$ cat src/rtl/bullsCows_pkg.sv
// rtl/bullsCows_pkg.sv - shared types, constants and guess validation for the bullsCows game
package bullsCows_pkg;

   localparam int DIGITS  = 4;
   localparam int DIGIT_W = 4;

   typedef logic [DIGITS*DIGIT_W-1:0] guess_t;

   typedef enum logic [1:0] {
      IDLE,
      DB_PRESS,
      HELD,
      DB_RELEASE
   } in_state_t;

   // Also used by the game core to vet the secret.
   function automatic logic digits_valid(input guess_t g, input bit decimal_only);
      logic               ok;
      logic [DIGIT_W-1:0] a;
      logic [DIGIT_W-1:0] b;
      ok = 1'b1;
      for (int i = 0; i < DIGITS; i++) begin
         a = g[i*DIGIT_W +: DIGIT_W];
         if (decimal_only && (a > DIGIT_W'(9))) ok = 1'b0;
         for (int j = i + 1; j < DIGITS; j++) begin
            b = g[j*DIGIT_W +: DIGIT_W];
            if (a == b) ok = 1'b0;
         end
      end
      return ok;
   endfunction

endpackage

$ cat src/rtl/sync_ff.sv
// rtl/sync_ff.sv - multi-stage flip-flop synchroniser, async active-high reset to 0
module sync_ff #(
   parameter int WIDTH  = 1,
   parameter int STAGES = 2
) (
   input  logic             clk_i,
   input  logic             rst_i,
   input  logic [WIDTH-1:0] d_i,
   output logic [WIDTH-1:0] q_o
);

   logic [WIDTH-1:0] stage_q [STAGES];

   always_ff @(posedge clk_i or posedge rst_i) begin
      if (rst_i) begin
         for (int i = 0; i < STAGES; i++) stage_q[i] <= '0;
      end else begin
         stage_q[0] <= d_i;
         for (int i = 1; i < STAGES; i++) stage_q[i] <= stage_q[i-1];
      end
   end

   assign q_o = stage_q[STAGES-1];

endmodule

$ cat src/rtl/guess_input_ctrl.sv
// rtl/guess_input_ctrl.sv - switch/button conditioning, debounce and guess validation
module guess_input_ctrl
   import bullsCows_pkg::*;
#(
   parameter int DEBOUNCE_CYCLES     = 1_000_000,
   parameter int SYNC_STAGES         = 2,
   parameter bit DECIMAL_ONLY        = 1'b1,
   parameter int INVALID_HOLD_CYCLES = 200_000_000
) (
   input  logic       clock,
   input  logic       reset,
   input  guess_t     sw,
   input  logic       btn_raw,
   output guess_t     guess,
   output logic       confirm,
   output logic       invalid,
   output logic [3:0] reject_count
);

   localparam int CNT_W  = $clog2(DEBOUNCE_CYCLES + 1);
   localparam int HOLD_W = $clog2(INVALID_HOLD_CYCLES + 1);
   localparam logic [CNT_W-1:0]  CNT_LAST  = CNT_W'(DEBOUNCE_CYCLES - 1);
   localparam logic [HOLD_W-1:0] HOLD_LOAD = HOLD_W'(INVALID_HOLD_CYCLES - 1);

   guess_t            sw_s;
   logic              btn_s;
   logic              sw_ok;
   logic              accept;

   in_state_t         state_q, state_d;
   logic [CNT_W-1:0]  cnt_q, cnt_d;
   guess_t            guess_q, guess_d;
   logic              confirm_q, confirm_d;
   logic              invalid_q, invalid_d;
   logic [HOLD_W-1:0] hold_q, hold_d;
   logic [3:0]        rej_q, rej_d;

   sync_ff #(.WIDTH(16), .STAGES(SYNC_STAGES)) u_sw_sync (
      .clk_i (clock),
      .rst_i (reset),
      .d_i   (sw),
      .q_o   (sw_s)
   );

   sync_ff #(.WIDTH(1), .STAGES(SYNC_STAGES)) u_btn_sync (
      .clk_i (clock),
      .rst_i (reset),
      .d_i   (btn_raw),
      .q_o   (btn_s)
   );

   assign sw_ok = digits_valid(sw_s, DECIMAL_ONLY);

   always_comb begin
      state_d   = state_q;
      cnt_d     = cnt_q;
      guess_d   = guess_q;
      confirm_d = 1'b0;
      invalid_d = invalid_q;
      hold_d    = hold_q;
      rej_d     = rej_q;
      accept    = 1'b0;

      case (state_q)
         IDLE: begin
            if (btn_s) begin
               cnt_d   = '0;
               state_d = DB_PRESS;
            end
         end
         DB_PRESS: begin
            if (!btn_s) begin
               state_d = IDLE;
            end else if (cnt_q == CNT_LAST) begin
               state_d = HELD;
               accept  = 1'b1;
            end else begin
               cnt_d = cnt_q + CNT_W'(1);
            end
         end
         HELD: begin
            if (!btn_s) begin
               cnt_d   = '0;
               state_d = DB_RELEASE;
            end
         end
         DB_RELEASE: begin
            if (btn_s) begin
               state_d = HELD;
            end else if (cnt_q == CNT_LAST) begin
               state_d = IDLE;
            end else begin
               cnt_d = cnt_q + CNT_W'(1);
            end
         end
         default: state_d = IDLE;
      endcase

      // A fresh rejection reloads the hold timer even if invalid is already up.
      if (accept && sw_ok) begin
         guess_d   = sw_s;
         confirm_d = 1'b1;
         invalid_d = 1'b0;
         hold_d    = '0;
      end else if (accept) begin
         invalid_d = 1'b1;
         hold_d    = HOLD_LOAD;
         if (rej_q != 4'hF) rej_d = rej_q + 4'd1;
      end else if (invalid_q) begin
         if (hold_q == '0) invalid_d = 1'b0;
         else              hold_d    = hold_q - HOLD_W'(1);
      end
   end

   always_ff @(posedge clock or posedge reset) begin
      if (reset) begin
         state_q   <= IDLE;
         cnt_q     <= '0;
         guess_q   <= '0;
         confirm_q <= 1'b0;
         invalid_q <= 1'b0;
         hold_q    <= '0;
         rej_q     <= '0;
      end else begin
         state_q   <= state_d;
         cnt_q     <= cnt_d;
         guess_q   <= guess_d;
         confirm_q <= confirm_d;
         invalid_q <= invalid_d;
         hold_q    <= hold_d;
         rej_q     <= rej_d;
      end
   end

   assign guess        = guess_q;
   assign confirm      = confirm_q;
   assign invalid      = invalid_q;
   assign reject_count = rej_q;

endmodule

$ cat config.mk
export PLATFORM = asap7
export DESIGN_NAME = guess_input_ctrl
export DESIGN_NICKNAME = d
export VERILOG_FILES = /design/src/rtl/bullsCows_pkg.sv /design/src/rtl/sync_ff.sv /design/src/rtl/guess_input_ctrl.sv
export SDC_FILE = /design/constraint.sdc
export NUM_CORES = 1
export LEC_CHECK = 0
export CAP_MARGIN = 20
export CORE_ASPECT_RATIO = 0.7
export CORE_UTILIZATION = 65
export CORNER = TC
export DETAILED_ROUTE_END_ITERATION = 16
export DONT_BUFFER_PORTS = 1
export PLACE_DENSITY = 0.86
export SETUP_SLACK_MARGIN = 20.0
export SLEW_MARGIN = 30
export SYNTH_ARGS = -nofsm -noshare
export SYNTH_HDL_FRONTEND = slang
export SYNTH_HIERARCHICAL = 1
export SYNTH_MINIMUM_KEEP_SIZE = 0
export SYNTH_SLANG_ARGS = --single-unit
$ cat constraint.sdc
# times in ps, capacitances in fF
create_clock -name clock -period 919 [get_ports clock]
set_input_delay 45.95 -clock clock [delete_from_list [all_inputs] [get_ports clock]]
set_output_delay 45.95 -clock clock [all_outputs]
set_load 0.5 [all_outputs]
$ cat asap7_excerpts/config.mk
# Some lines of asap7/config.mk
# A value set with ?= is a default, which the design's own settings replace.
export DONT_USE_CELLS          = *x1p*_ASAP7* *xp*_ASAP7*
export DONT_USE_CELLS          += SDF* ICG*
export IO_PLACER_H             ?= M4
export IO_PLACER_V             ?= M5
export MIN_ROUTING_LAYER       ?= M2
export MIN_CLK_ROUTING_LAYER   ?= M4
export MAX_ROUTING_LAYER       ?= M7
$ cat asap7_excerpts/tech.lef
# Some lines of asap7/lef/asap7_tech_1x_201209.lef
LAYER M2
  TYPE ROUTING ;
  DIRECTION HORIZONTAL ;
  WIDTH 0.018 ;
  PITCH 0.045 0.036 ;
END M2
LAYER M3
  TYPE ROUTING ;
  DIRECTION VERTICAL ;
  PITCH 0.036 ;
  WIDTH 0.018 ;
END M3
LAYER M4
  TYPE ROUTING ;
  DIRECTION HORIZONTAL ;
  PITCH 0.048 ;
  WIDTH 0.024 ;
END M4
LAYER M5
  TYPE ROUTING ;
  DIRECTION VERTICAL ;
  PITCH 0.048 ;
  WIDTH 0.024 ;
END M5
LAYER M6
  TYPE ROUTING ;
  DIRECTION HORIZONTAL ;
  PITCH 0.064 ;
  WIDTH 0.032 ;
END M6
LAYER M7
  TYPE ROUTING ;
  DIRECTION VERTICAL ;
  PITCH 0.064 ;
  WIDTH 0.032 ;
  TYPE ROUTING ;
  DIRECTION VERTICAL ;
END M7
# Some lines of asap7/lef/asap7sc7p5t_28_R_1x_220121a.lef
SITE asap7sc7p5t
  CLASS CORE ;
  SIZE 0.054 BY 0.270 ;
END asap7sc7p5t
$ cat asap7_excerpts/setRC.tcl
# Some lines of asap7/setRC.tcl
# Resistance in kohm and capacitance in fF, per um of wire. Final timing uses extracted values instead.
set_layer_rc -layer M2 -resistance 4.62311E-02 -capacitance 1.84542E-01
set_layer_rc -layer M3 -resistance 3.63251E-02 -capacitance 1.53955E-01
set_layer_rc -layer M4 -resistance 2.03083E-02 -capacitance 1.89434E-01
set_layer_rc -layer M5 -resistance 1.93005E-02 -capacitance 1.71593E-01
set_layer_rc -layer M6 -resistance 1.18619E-02 -capacitance 1.76146E-01
set_layer_rc -layer M7 -resistance 1.25311E-02 -capacitance 1.47030E-01
set_wire_rc -signal -resistance 3.23151E-02 -capacitance 1.73323E-01
set_wire_rc -clock -resistance 5.13971E-02 -capacitance 1.44549E-01
$ cat asap7_excerpts/cells.lib
/* Excerpt of the cell library that the flow read, with its values unchanged. Cells: for some kinds
   of gate, the type with the most instances after synthesis of run 1. Some cells of the worst setup
   path after layout of run 1 are included. Delay tables are given for some arcs of that path. Units
   and nominal conditions, the same in each file, are given once. Other cells, attributes and tables
   are omitted. */
/* asap7/lib/NLDM/asap7sc7p5t_INVBUF_RVT_TT_nldm_220122.lib.gz */
library (asap7sc7p5t_INVBUF_RVT_TT_nldm_211120) {
  delay_model : table_lookup;
  capacitive_load_unit (1,ff);
  leakage_power_unit : "1pW";
  time_unit : "1ps";
  voltage_unit : "1V";
  input_threshold_pct_fall : 50;
  input_threshold_pct_rise : 50;
  nom_temperature : 25;
  nom_voltage : 0.7;
  output_threshold_pct_fall : 50;
  output_threshold_pct_rise : 50;
  slew_lower_threshold_pct_fall : 10;
  slew_lower_threshold_pct_rise : 10;
  slew_upper_threshold_pct_fall : 90;
  slew_upper_threshold_pct_rise : 90;
  operating_conditions (PVT_0P7V_25C) {
    process : 1;
    temperature : 25;
    voltage : 0.7;
  }
  cell (INVx1_ASAP7_75t_R) {
    area : 0.04374;
    leakage_power () {
      value : 51.1588;
    }
    pin (Y) {
      direction : output;
      function : "!A";
    }
    pin (A) {
      direction : input;
      capacitance : 0.619928;
    }
  }
}
/* asap7/lib/NLDM/asap7sc7p5t_OA_RVT_TT_nldm_211120.lib.gz */
library (asap7sc7p5t_OA_RVT_TT_nldm_211120) {
  cell (OA21x2_ASAP7_75t_R) {
    area : 0.10206;
    leakage_power () {
      value : 177.822;
    }
    pin (Y) {
      direction : output;
      function : "(A1 * B) + (A2 * B)";
    }
    pin (A1) {
      direction : input;
      capacitance : 0.554684;
    }
    pin (A2) {
      direction : input;
      capacitance : 0.584891;
    }
    pin (B) {
      direction : input;
      capacitance : 0.572654;
    }
  }
}
/* asap7/lib/NLDM/asap7sc7p5t_SEQ_RVT_TT_nldm_220123.lib */
library (asap7sc7p5t_SEQ_RVT_TT_nldm_220123) {
  lu_table_template (delay_template_7x7) {
    variable_1 : input_net_transition;
    variable_2 : total_output_net_capacitance;
  }
  cell (DFFASRHQNx1_ASAP7_75t_R) {
    area : 0.37908;
    leakage_power () {
      value : 288.555;
    }
    pin (QN) {
      direction : output;
      function : "IQN";
      timing () {
        related_pin : "CLK";
        timing_sense : non_unate;
        timing_type : rising_edge;
        cell_fall (delay_template_7x7) {
          index_1 ("5, 10, 20, 40, 80, 160, 320");
          index_2 ("0.72, 1.44, 2.88, 5.76, 11.52, 23.04, 46.08");
          values ( \
            "52.3163, 58.133, 67.2161, 80.6453, 102.26, 141.037, 216.121", \
            "54.0278, 59.8579, 68.9454, 82.3745, 103.994, 142.767, 217.848", \
            "57.3852, 63.2169, 72.3062, 85.7377, 107.359, 146.133, 221.215", \
            "63.0432, 68.8819, 77.9739, 91.4094, 113.046, 151.79, 226.828", \
            "71.2421, 77.1001, 86.1947, 99.6339, 121.274, 160.028, 235.072", \
            "82.509, 88.3227, 97.4044, 110.844, 132.466, 171.227, 246.26", \
            "97.6352, 103.419, 112.47, 125.896, 147.549, 186.348, 261.403" \
          );
        }
      }
    }
    pin (CLK) {
      direction : input;
      capacitance : 0.462899;
    }
    pin (D) {
      direction : input;
      capacitance : 0.561679;
    }
    pin (RESETN) {
      direction : input;
      capacitance : 0.73979;
    }
    pin (SETN) {
      direction : input;
      capacitance : 1.07945;
    }
    ff (IQN,IQNN) {
      clear : "!SETN";
      clocked_on : "CLK";
      next_state : "!D";
      preset : "!RESETN";
    }
  }
}
/* asap7/lib/NLDM/asap7sc7p5t_SIMPLE_RVT_TT_nldm_211120.lib.gz */
library (asap7sc7p5t_SIMPLE_RVT_TT_nldm_211120) {
  lu_table_template (delay_template_7x7_x1) {
    variable_1 : input_net_transition;
    variable_2 : total_output_net_capacitance;
  }
  cell (NAND2x1_ASAP7_75t_R) {
    area : 0.08748;
    leakage_power () {
      value : 91.2355;
    }
    pin (Y) {
      direction : output;
      function : "(!A) + (!B)";
    }
    pin (A) {
      direction : input;
      capacitance : 0.990183;
    }
    pin (B) {
      direction : input;
      capacitance : 0.990331;
    }
  }
  cell (OR4x1_ASAP7_75t_R) {
    area : 0.10206;
    pin (Y) {
      direction : output;
      function : "(A) + (B) + (C) + (D)";
      timing () {
        related_pin : "D";
        timing_sense : positive_unate;
        timing_type : combinational;
        cell_fall (delay_template_7x7_x1) {
          index_1 ("5, 10, 20, 40, 80, 160, 320");
          index_2 ("0.72, 1.44, 2.88, 5.76, 11.52, 23.04, 46.08");
          values ( \
            "36.674, 40.7448, 47.3437, 58.3922, 78.1093, 115.792, 190.54", \
            "37.6846, 41.7428, 48.3407, 59.393, 79.099, 116.809, 191.546", \
            "39.549, 43.6281, 50.2253, 61.2706, 80.98, 118.685, 193.412", \
            "42.9612, 47.0284, 53.5922, 64.6341, 84.3385, 122.039, 196.768", \
            "47.8582, 52.0525, 58.8766, 70.0989, 89.9795, 127.712, 202.461", \
            "54.7942, 59.236, 66.3184, 77.8726, 98.0583, 136.125, 210.858", \
            "65.7483, 70.5089, 78.165, 90.1969, 110.737, 148.931, 224.166" \
          );
        }
      }
    }
    pin (A) {
      direction : input;
      capacitance : 0.596175;
    }
    pin (B) {
      direction : input;
      capacitance : 0.551855;
    }
    pin (C) {
      direction : input;
      capacitance : 0.547777;
    }
    pin (D) {
      direction : input;
      capacitance : 0.567232;
    }
  }
  cell (XNOR2x2_ASAP7_75t_R) {
    area : 0.16038;
    leakage_power () {
      value : 236.537;
    }
    pin (Y) {
      direction : output;
      function : "(A * B) + (!A * !B)";
    }
    pin (A) {
      direction : input;
      capacitance : 0.972655;
    }
    pin (B) {
      direction : input;
      capacitance : 0.940348;
    }
  }
}
Use of the excerpt's cells after synthesis of run 1
{ "synth_cell_usage": {"columns": ["lib_cell", "n", "area_um2"], "rows": [
  ["DFFASRHQNx1", 106, 40.182],
  ["INVx1", 45, 1.968],
  ["OA21x2", 33, 3.368],
  ["XNOR2x2", 28, 4.491],
  ["NAND2x1", 28, 2.449],
  ["OR4x1", 14, 1.429],
  ["types not in the excerpt (28)", 246, 23.984],
  ["all cells", 500, 77.872]
]} }

Worst setup path after layout of run 1, arc by arc
Loads are pin plus wire capacitance. Wire resistance can move a delay away from a plain table lookup.
{ "layout_path_start": {"kind": "register -> register", "launch_clk_at_ps": 70.2} }
{ "layout_path_arcs": {"columns": ["lib_cell", "pins", "edge_in_out", "wire_delay_in_ps", "input_transition_ps", "load_fF", "arc_delay_ps"], "rows": [
  ["DFFASRHQNx1", "CLK->QN", "rise->fall", 0.0, 35.7, 5.57, 89.1],
  ["OR4x1", "B->Y", "fall->fall", 0.2, 56.9, 5.78, 67.1],
  ["OR5x1", "B->Y", "fall->fall", 0.4, 49.8, 2.67, 60.3],
  ["OR4x1", "A->Y", "fall->fall", 0.4, 31.2, 19.18, 101.1],
  ["OR4x1", "D->Y", "fall->fall", 5.0, 147.9, 0.67, 53.4],
  ["BUFx3", "A->Y", "fall->fall", 0.0, 15.3, 34.90, 49.6],
  ["NAND2x1", "B->Y", "fall->rise", 15.9, 105.0, 0.80, 27.9],
  ["OA21x2", "B->Y", "rise->rise", 0.1, 29.8, 0.75, 25.4]
]} }
{ "layout_capture": {"t_arrival_ps": 566.3, "required_time_ps": 971.2, "setup_slack_ps": 404.9} }

==> impl_metrics.yaml, run 1 <==
synth:
  synth_comb_area_leader: "simple AND/OR/NAND/NOR gates"
  synthAdderAreaFrac: 0
  synthTopCellsByArea: "DFFASRHQNx1 52%, XNOR2x2 5.8%, OA21x2 4.3%"
  synthXorXnorAreaFrac: 0.0947
  synth-simple-area-share: 0.174
  ys_warn_count: 34
  syn_area_per_cell_um2: 0.156
  yosys.area.top_type_share: 0.516
  yosys.cell_types.count: 34
  synth_area_um2: 77.9
  synth-compound-area-share: 0.125
  ys_seq_area_frac: 0.516
  synth_seq_cells: 106
  synthCells: 500
  synth.largest_area_cell: "DFFASRHQNx1"
power:
  power_mw: 0.198
  p_leak_nw: 66.8
  irDropWorstVdd_mv: 1.14
  p_per_area_mw_per_mm2: 2200
clock_network:
  worstSkewPairLatency_ps: 71
  htreeDepth: 3
  clkTransAtPathRegs_ps: 39
  cts_buffer_depth: 2
  cts_resized: 0
  cts-root-buf: "BUFx4"
  cts_made_buffers: 9
  cts_sinks: 106
  cts_tree: "done"
placement:
  gp_congestion: 0.561
  io_buffers: 0
  dpl.hpwl_um: 886
  dpl.cell_count: 642
sta:
  skew_ps: 7.41
  final.setup.tns_ps: 0
  fmax_mhz: 1950
  setup_viol: 0
  rsz0062_at_grt: "no"
  fin_crit_sh: 0.559
  hold_violations: 0
  hold-worst-slack_ps: 1.41
  fin_crit_ps: 514
  maxSlewViolCount: 0
  slew_headroom: 0.421
  tightest_slew_ps: 185
critical_path:
  cp_max_fo: 42
  start_kind: "flip-flop"
  reg2reg_depth: 7
  worstPathRequired_ps: 971
  end_kind: "flip-flop"
  critPathKind: "reg -> reg"
  worstPathArrival_ps: 566
detailed_routing:
  drt-initial-drc-count: 149
  first_pass_iters: 4
  vias: 5135
  final_antenna_net_count: 0
  routedWlPerCell_um: 2.04
  drc: 0
  drt_wl_total_mm: 1.48
  viasPerCell: 7.11
cells_and_area:
  syn_to_final_growth_pct: 15.9
  nets: 670
  stdcell_count: 722
  fill_cells: 460
  drive_gt1_frac: 0.357
  diodes: 0
global_routing:
  grt_pass1_wl_mm: 2.32
  grt.total_usage: 0.108
  grt_max_degree: 73
  grt-ovfl-total: 0
  grt_use_m2: 0.236
  grt.busiest_layer: "M2"
  use_m4: 0.0303
  grt_pass1_vias: 4659
  m3_usage: 0.233
worst_hold_path:
  hold_path.class: "in -> async"
run:
  maxCapViolCount: 0
die:
  start_util: 0.672
  fp.dieArea_um2: 168
  rows: 33
  io_pins: 41
  core_area_um2: 116
  die_w_um: 15.1
  die_h_um: 11.2
outcome:
  status: "finished, final reports clean"
timing repair:
item	4_1_cts	5_1_grt
endpoints found under the hold margin	51	35
hold buffers	54	7
setup buffers	0	0
metal layers:
metal / wire [µm] / vias up
M1: - / 1817
M3: 788 / 418
M7: 0 / -
M4: 179 / 58
M5: 52 / 2
M6: 1 / 0
M2: 454 / 2840
cell usage after synthesis:
cell / number
NAND2x1: 28
OR3x1: 12
BUFx2: 26
BUFx3: 2
OA31x2: 1
AO22x1: 2
AO32x1: 1
AND5x1: 6
OAI22x1: 4
NAND2x2: 1
OA21x2: 33
INVx3: 36
AND4x1: 15
AND2x2: 17
OR2x2: 12
INVx1: 45
AO21x1: 27
INVx2: 1
NOR2x1: 6
NAND3x1: 2
OR5x1: 4
BUFx6f: 1
OAI21x1: 11
DFFASRHQNx1: 106
AND3x1: 24
OR4x1: 14
TIEHIx1: 3
AO31x2: 1
XNOR2x2: 28
AOI21x1: 8
NOR3x1: 2
AO22x2: 1
OA211x2: 2
XOR2x2: 18
metrics by stage:
step,cell area [µm²],setup WS (ps),utilization
3_3_place_gp,82.3,445,0.710
5_1_grt,90.3,398,0.778
6_report,90.3,405,0.778
3_5_place_dp,82.3,433,0.710
4_1_cts,88.9,427,0.767
2_1_floorplan,82.4,526,-
flip-flops by register name (all words and copies together) (netlist names), 2 cells and up:
signal             cells
u_sw_sync/stage_q     16
u_sw_sync/q_o         16
reject_count           4
hold_q                28
cnt_q                 20
state_q                2
guess                 16
critical path: stages, from the launching register on:
cell         delay (ps)
DFFASRHQNx1          89
OR4x1                67
OR5x1                60
OR4x1               101
OR4x1                53
BUFx3                50
NAND2x1              28
OA21x2               25
kinds of logic after synthesis:
group,Yosys count
AND/OR/NAND/NOR,143
other,3
flip-flops,106
buffers and inverters,111
AO/OA/AOI/OAI,91
XOR/XNOR,46
final timing paths:
check | from | endpoint | slack (ps)
worst max register to register | cnt_q[1] | guess[8] | 405
worst min register to register | u_sw_sync/stage_q[24] | u_sw_sync/q_o[8] | 47
min in group clock | sw[5] | u_sw_sync/stage_q[21] | 2
worst min-delay path | reset | cnt_q[2] | 1
max in group asynchronous | reset | hold_q[16] | 827
worst max-delay path | cnt_q[1] | guess[8] | 405
cell type report:
type / instances / area (µm²) / area share
clock buffer: 9 / 0.919 / 0.0102
sequential: 106 / 40.2 / 0.445
tie: 106 / 4.64 / 0.0514
timing repair buffer: 66 / 5.47 / 0.0606
clock inverter: 7 / 1.78 / 0.0197
tap: 66 / 1.92 / 0.0213
multi-input combinational: 280 / 30.7 / 0.340
inverter: 82 / 4.67 / 0.0517
report_power, final:
part	switching (mW)	internal (mW)
logic	0.0144	0.0113
clock network	0.0570	0.0255
registers	0.00298	0.0871
layout by cell type (no fill, tap or decap), drive strengths merged, types with 15 or more instances in the layout:
cell type  netlist  routed
DFFASRHQN      106     106
TIEHI            3     106
INV             82      85
BUF             29      75
OA21            33      33
NAND2           29      29
XNOR2           28      28
AO21            27      27
AND3            24      24
XOR2            18      18
AND2            17      17
AND4            15      15
Power figures use the tool's default switching activity.
==> inputs of run 2 (changes only) <==
Settings changed: CORE_UTILIZATION 65 to 63, PLACE_DENSITY 0.86 to 0.83.
Clock period 919 ps to 510 ps, I/O delays scaled along.
==> impl_metrics.yaml, run 2 (synthesis gave the netlist of run 1 again) <==
detailed_routing:
  final_antenna_net_count: 0
  route.m3.wl_um: 738
  m4_length_um: 159
  vias: 5075
  drt-initial-drc-count: 134
  routedWlPerCell_um: 1.89
  drc: 0
  m2Wirelength_um: 475
  drt_wl_total_mm: 1.40
  first_pass_iters: 4
  viasPerCell: 6.88
worst_hold_path:
  hold_path_startpoint: "sw[1]"
  hold_path.class: "in -> reg"
  hold_depth: 4
  min_to: "u_sw_sync/stage_q[17]"
cells_and_area:
  diodes: 0
  largest_register_ffs: 28
  top_regs: "hold_q (28), cnt_q (20)"
  fill_cells: 500
  largest_register: "hold_q"
  stdcell_count: 738
  final_cell_mix: "106 x DFFASRHQNx1, 106 x TIEHIx1, 76 x BUFx2"
  drive_gt1_frac: 0.370
  nets: 684
  syn_to_final_growth_pct: 16.2
placement:
  dpl.cell_count: 646
  dpl.hpwl_um: 886
  gp_congestion: 0.549
  io_buffers: 0
clock_network:
  cts_made_buffers: 9
  cts_resized: 0
  cts_buffer_depth: 2
  cts_tree: "done"
  cts-root-buf: "BUFx4"
  cts_sinks: 106
  worstSkewPairLatency_ps: 69
  htreeDepth: 3
  clkTransAtPathRegs_ps: 34
power:
  p_leak_nw: 66.4
  irDropWorstVdd_mv: 2.08
  p_per_area_mw_per_mm2: 3740
  power_mw: 0.338
critical_path:
  cp_num_buf_inv: 1
  path_cells: "OR4x1 > OR5x1 > OR3x1 > NAND2x2 > INVx2 > AND5x1 > XNOR2x2 > AND2x2"
  rrSetupSlack_ps: 80
  start_kind: "flip-flop"
  critPathKind: "reg -> reg"
  cp_max_fo: 16
  worstPathRequired_ps: 562
  worstReg2RegEnd: "cnt_q[14]"
  worstPathArrival_ps: 482
  cpPeakStageDelay_ps: 87
  reg2reg_depth: 8
  cp.depth: 8
  slowest_stage: "DFFASRHQNx1"
  timing.rr.start: "cnt_q[1]"
  cp_top_family: "simple AND/OR/NAND/NOR gates"
  end_kind: "flip-flop"
sta:
  final.setup.tns_ps: 0
  fin_crit_sh: 0.843
  fin_crit_ps: 430
  fmax_mhz: 2320
  setup_viol: 0
  slew_headroom: 0.374
  maxSlewViolCount: 0
  skew_ps: 6.52
  rsz0062_at_grt: "no"
  tightest_slew_ps: 200
  hold_violations: 0
global_routing:
  grt_max_degree: 58
  grt_pass1_wl_mm: 2.25
  grt-ovfl-total: 0
  grt.busiest_layer: "M2"
  grt_use_m2: 0.238
  m3_usage: 0.211
  grt_pass1_vias: 4722
  grt.total_usage: 0.101
  use_m4: 0.0274
die:
  die_w_um: 15.3
  io_pins: 41
  core_area_um2: 121
  start_util: 0.641
  rows: 34
  die_h_um: 11.3
  fp.dieArea_um2: 173
outcome:
  status: "finished, final reports clean"
run:
  maxCapViolCount: 0
-- run 2: layout make-up --
cell class | count | area [µm²] | area share
clock buffer | 9 | 0.919 | 0.0101
clock inverter | 7 | 1.53 | 0.0169
inverter | 82 | 4.68 | 0.0517
multi-input combinational | 280 | 30.7 | 0.339
sequential | 106 | 40.2 | 0.444
tap | 68 | 1.98 | 0.0219
tie | 106 | 4.64 | 0.0512
timing repair buffer | 80 | 5.89 | 0.0651
-- run 2: routing by layer --
| layer | vias to the layer above | part of all wire |
|---|---|---|
| M2 | 2834 | 0.34 |
| M4 | 34 | 0.11 |
| M5 | 0 | 0.016 |
| M1 | 1845 | - |
| M6 | 0 | 0 |
| M3 | 362 | 0.53 |
| M7 | - | 0 |
-- run 2: repair_timing --
item                                   4_1_cts  5_1_grt
hold buffers                                72        4
setup buffers                                0        0
endpoints found under the hold margin      107        4
-- run 2: worst min-delay path: stages --
cell and delay, ps:
BUFx2 15, BUFx2 17, BUFx2 17, BUFx2 18
-- run 2: worst max path at each step --
stage / from / slack [ps] / to
detailed placement: cnt_q[1] / 90 / cnt_q[14]
global route: cnt_q[1] / 69 / cnt_q[14]
finish: cnt_q[1] / 80 / cnt_q[14]
global placement: cnt_q[1] / 100 / cnt_q[14]
floorplan: cnt_q[1] / 117 / guess[7]
CTS: cnt_q[1] / 83 / cnt_q[14]
-- run 2: stage by stage --
stage / setup slack (ps) / hold slack [ps] / area [µm²] / util
6_report: 79.8 / 3.22 / 90.5 / 0.745
3_3_place_gp: 100 / 7.73 / 82.5 / 0.679
3_5_place_dp: 90.5 / 8.00 / 82.5 / 0.679
5_1_grt: 69.5 / 0.394 / 90.5 / 0.745
2_1_floorplan: 117 / 7.32 / 82.4 / -
4_1_cts: 83.2 / 1.21 / 90.2 / 0.743
-- run 2: power breakdown --
part           switching [mW]  internal [mW]  leakage, nW  total (mW)
Sequential            0.00524          0.157         16.3       0.162
Clock                  0.0899         0.0408         1.92       0.131
Combinational          0.0251         0.0202         48.2      0.0453
Total                   0.120          0.218         66.4       0.338
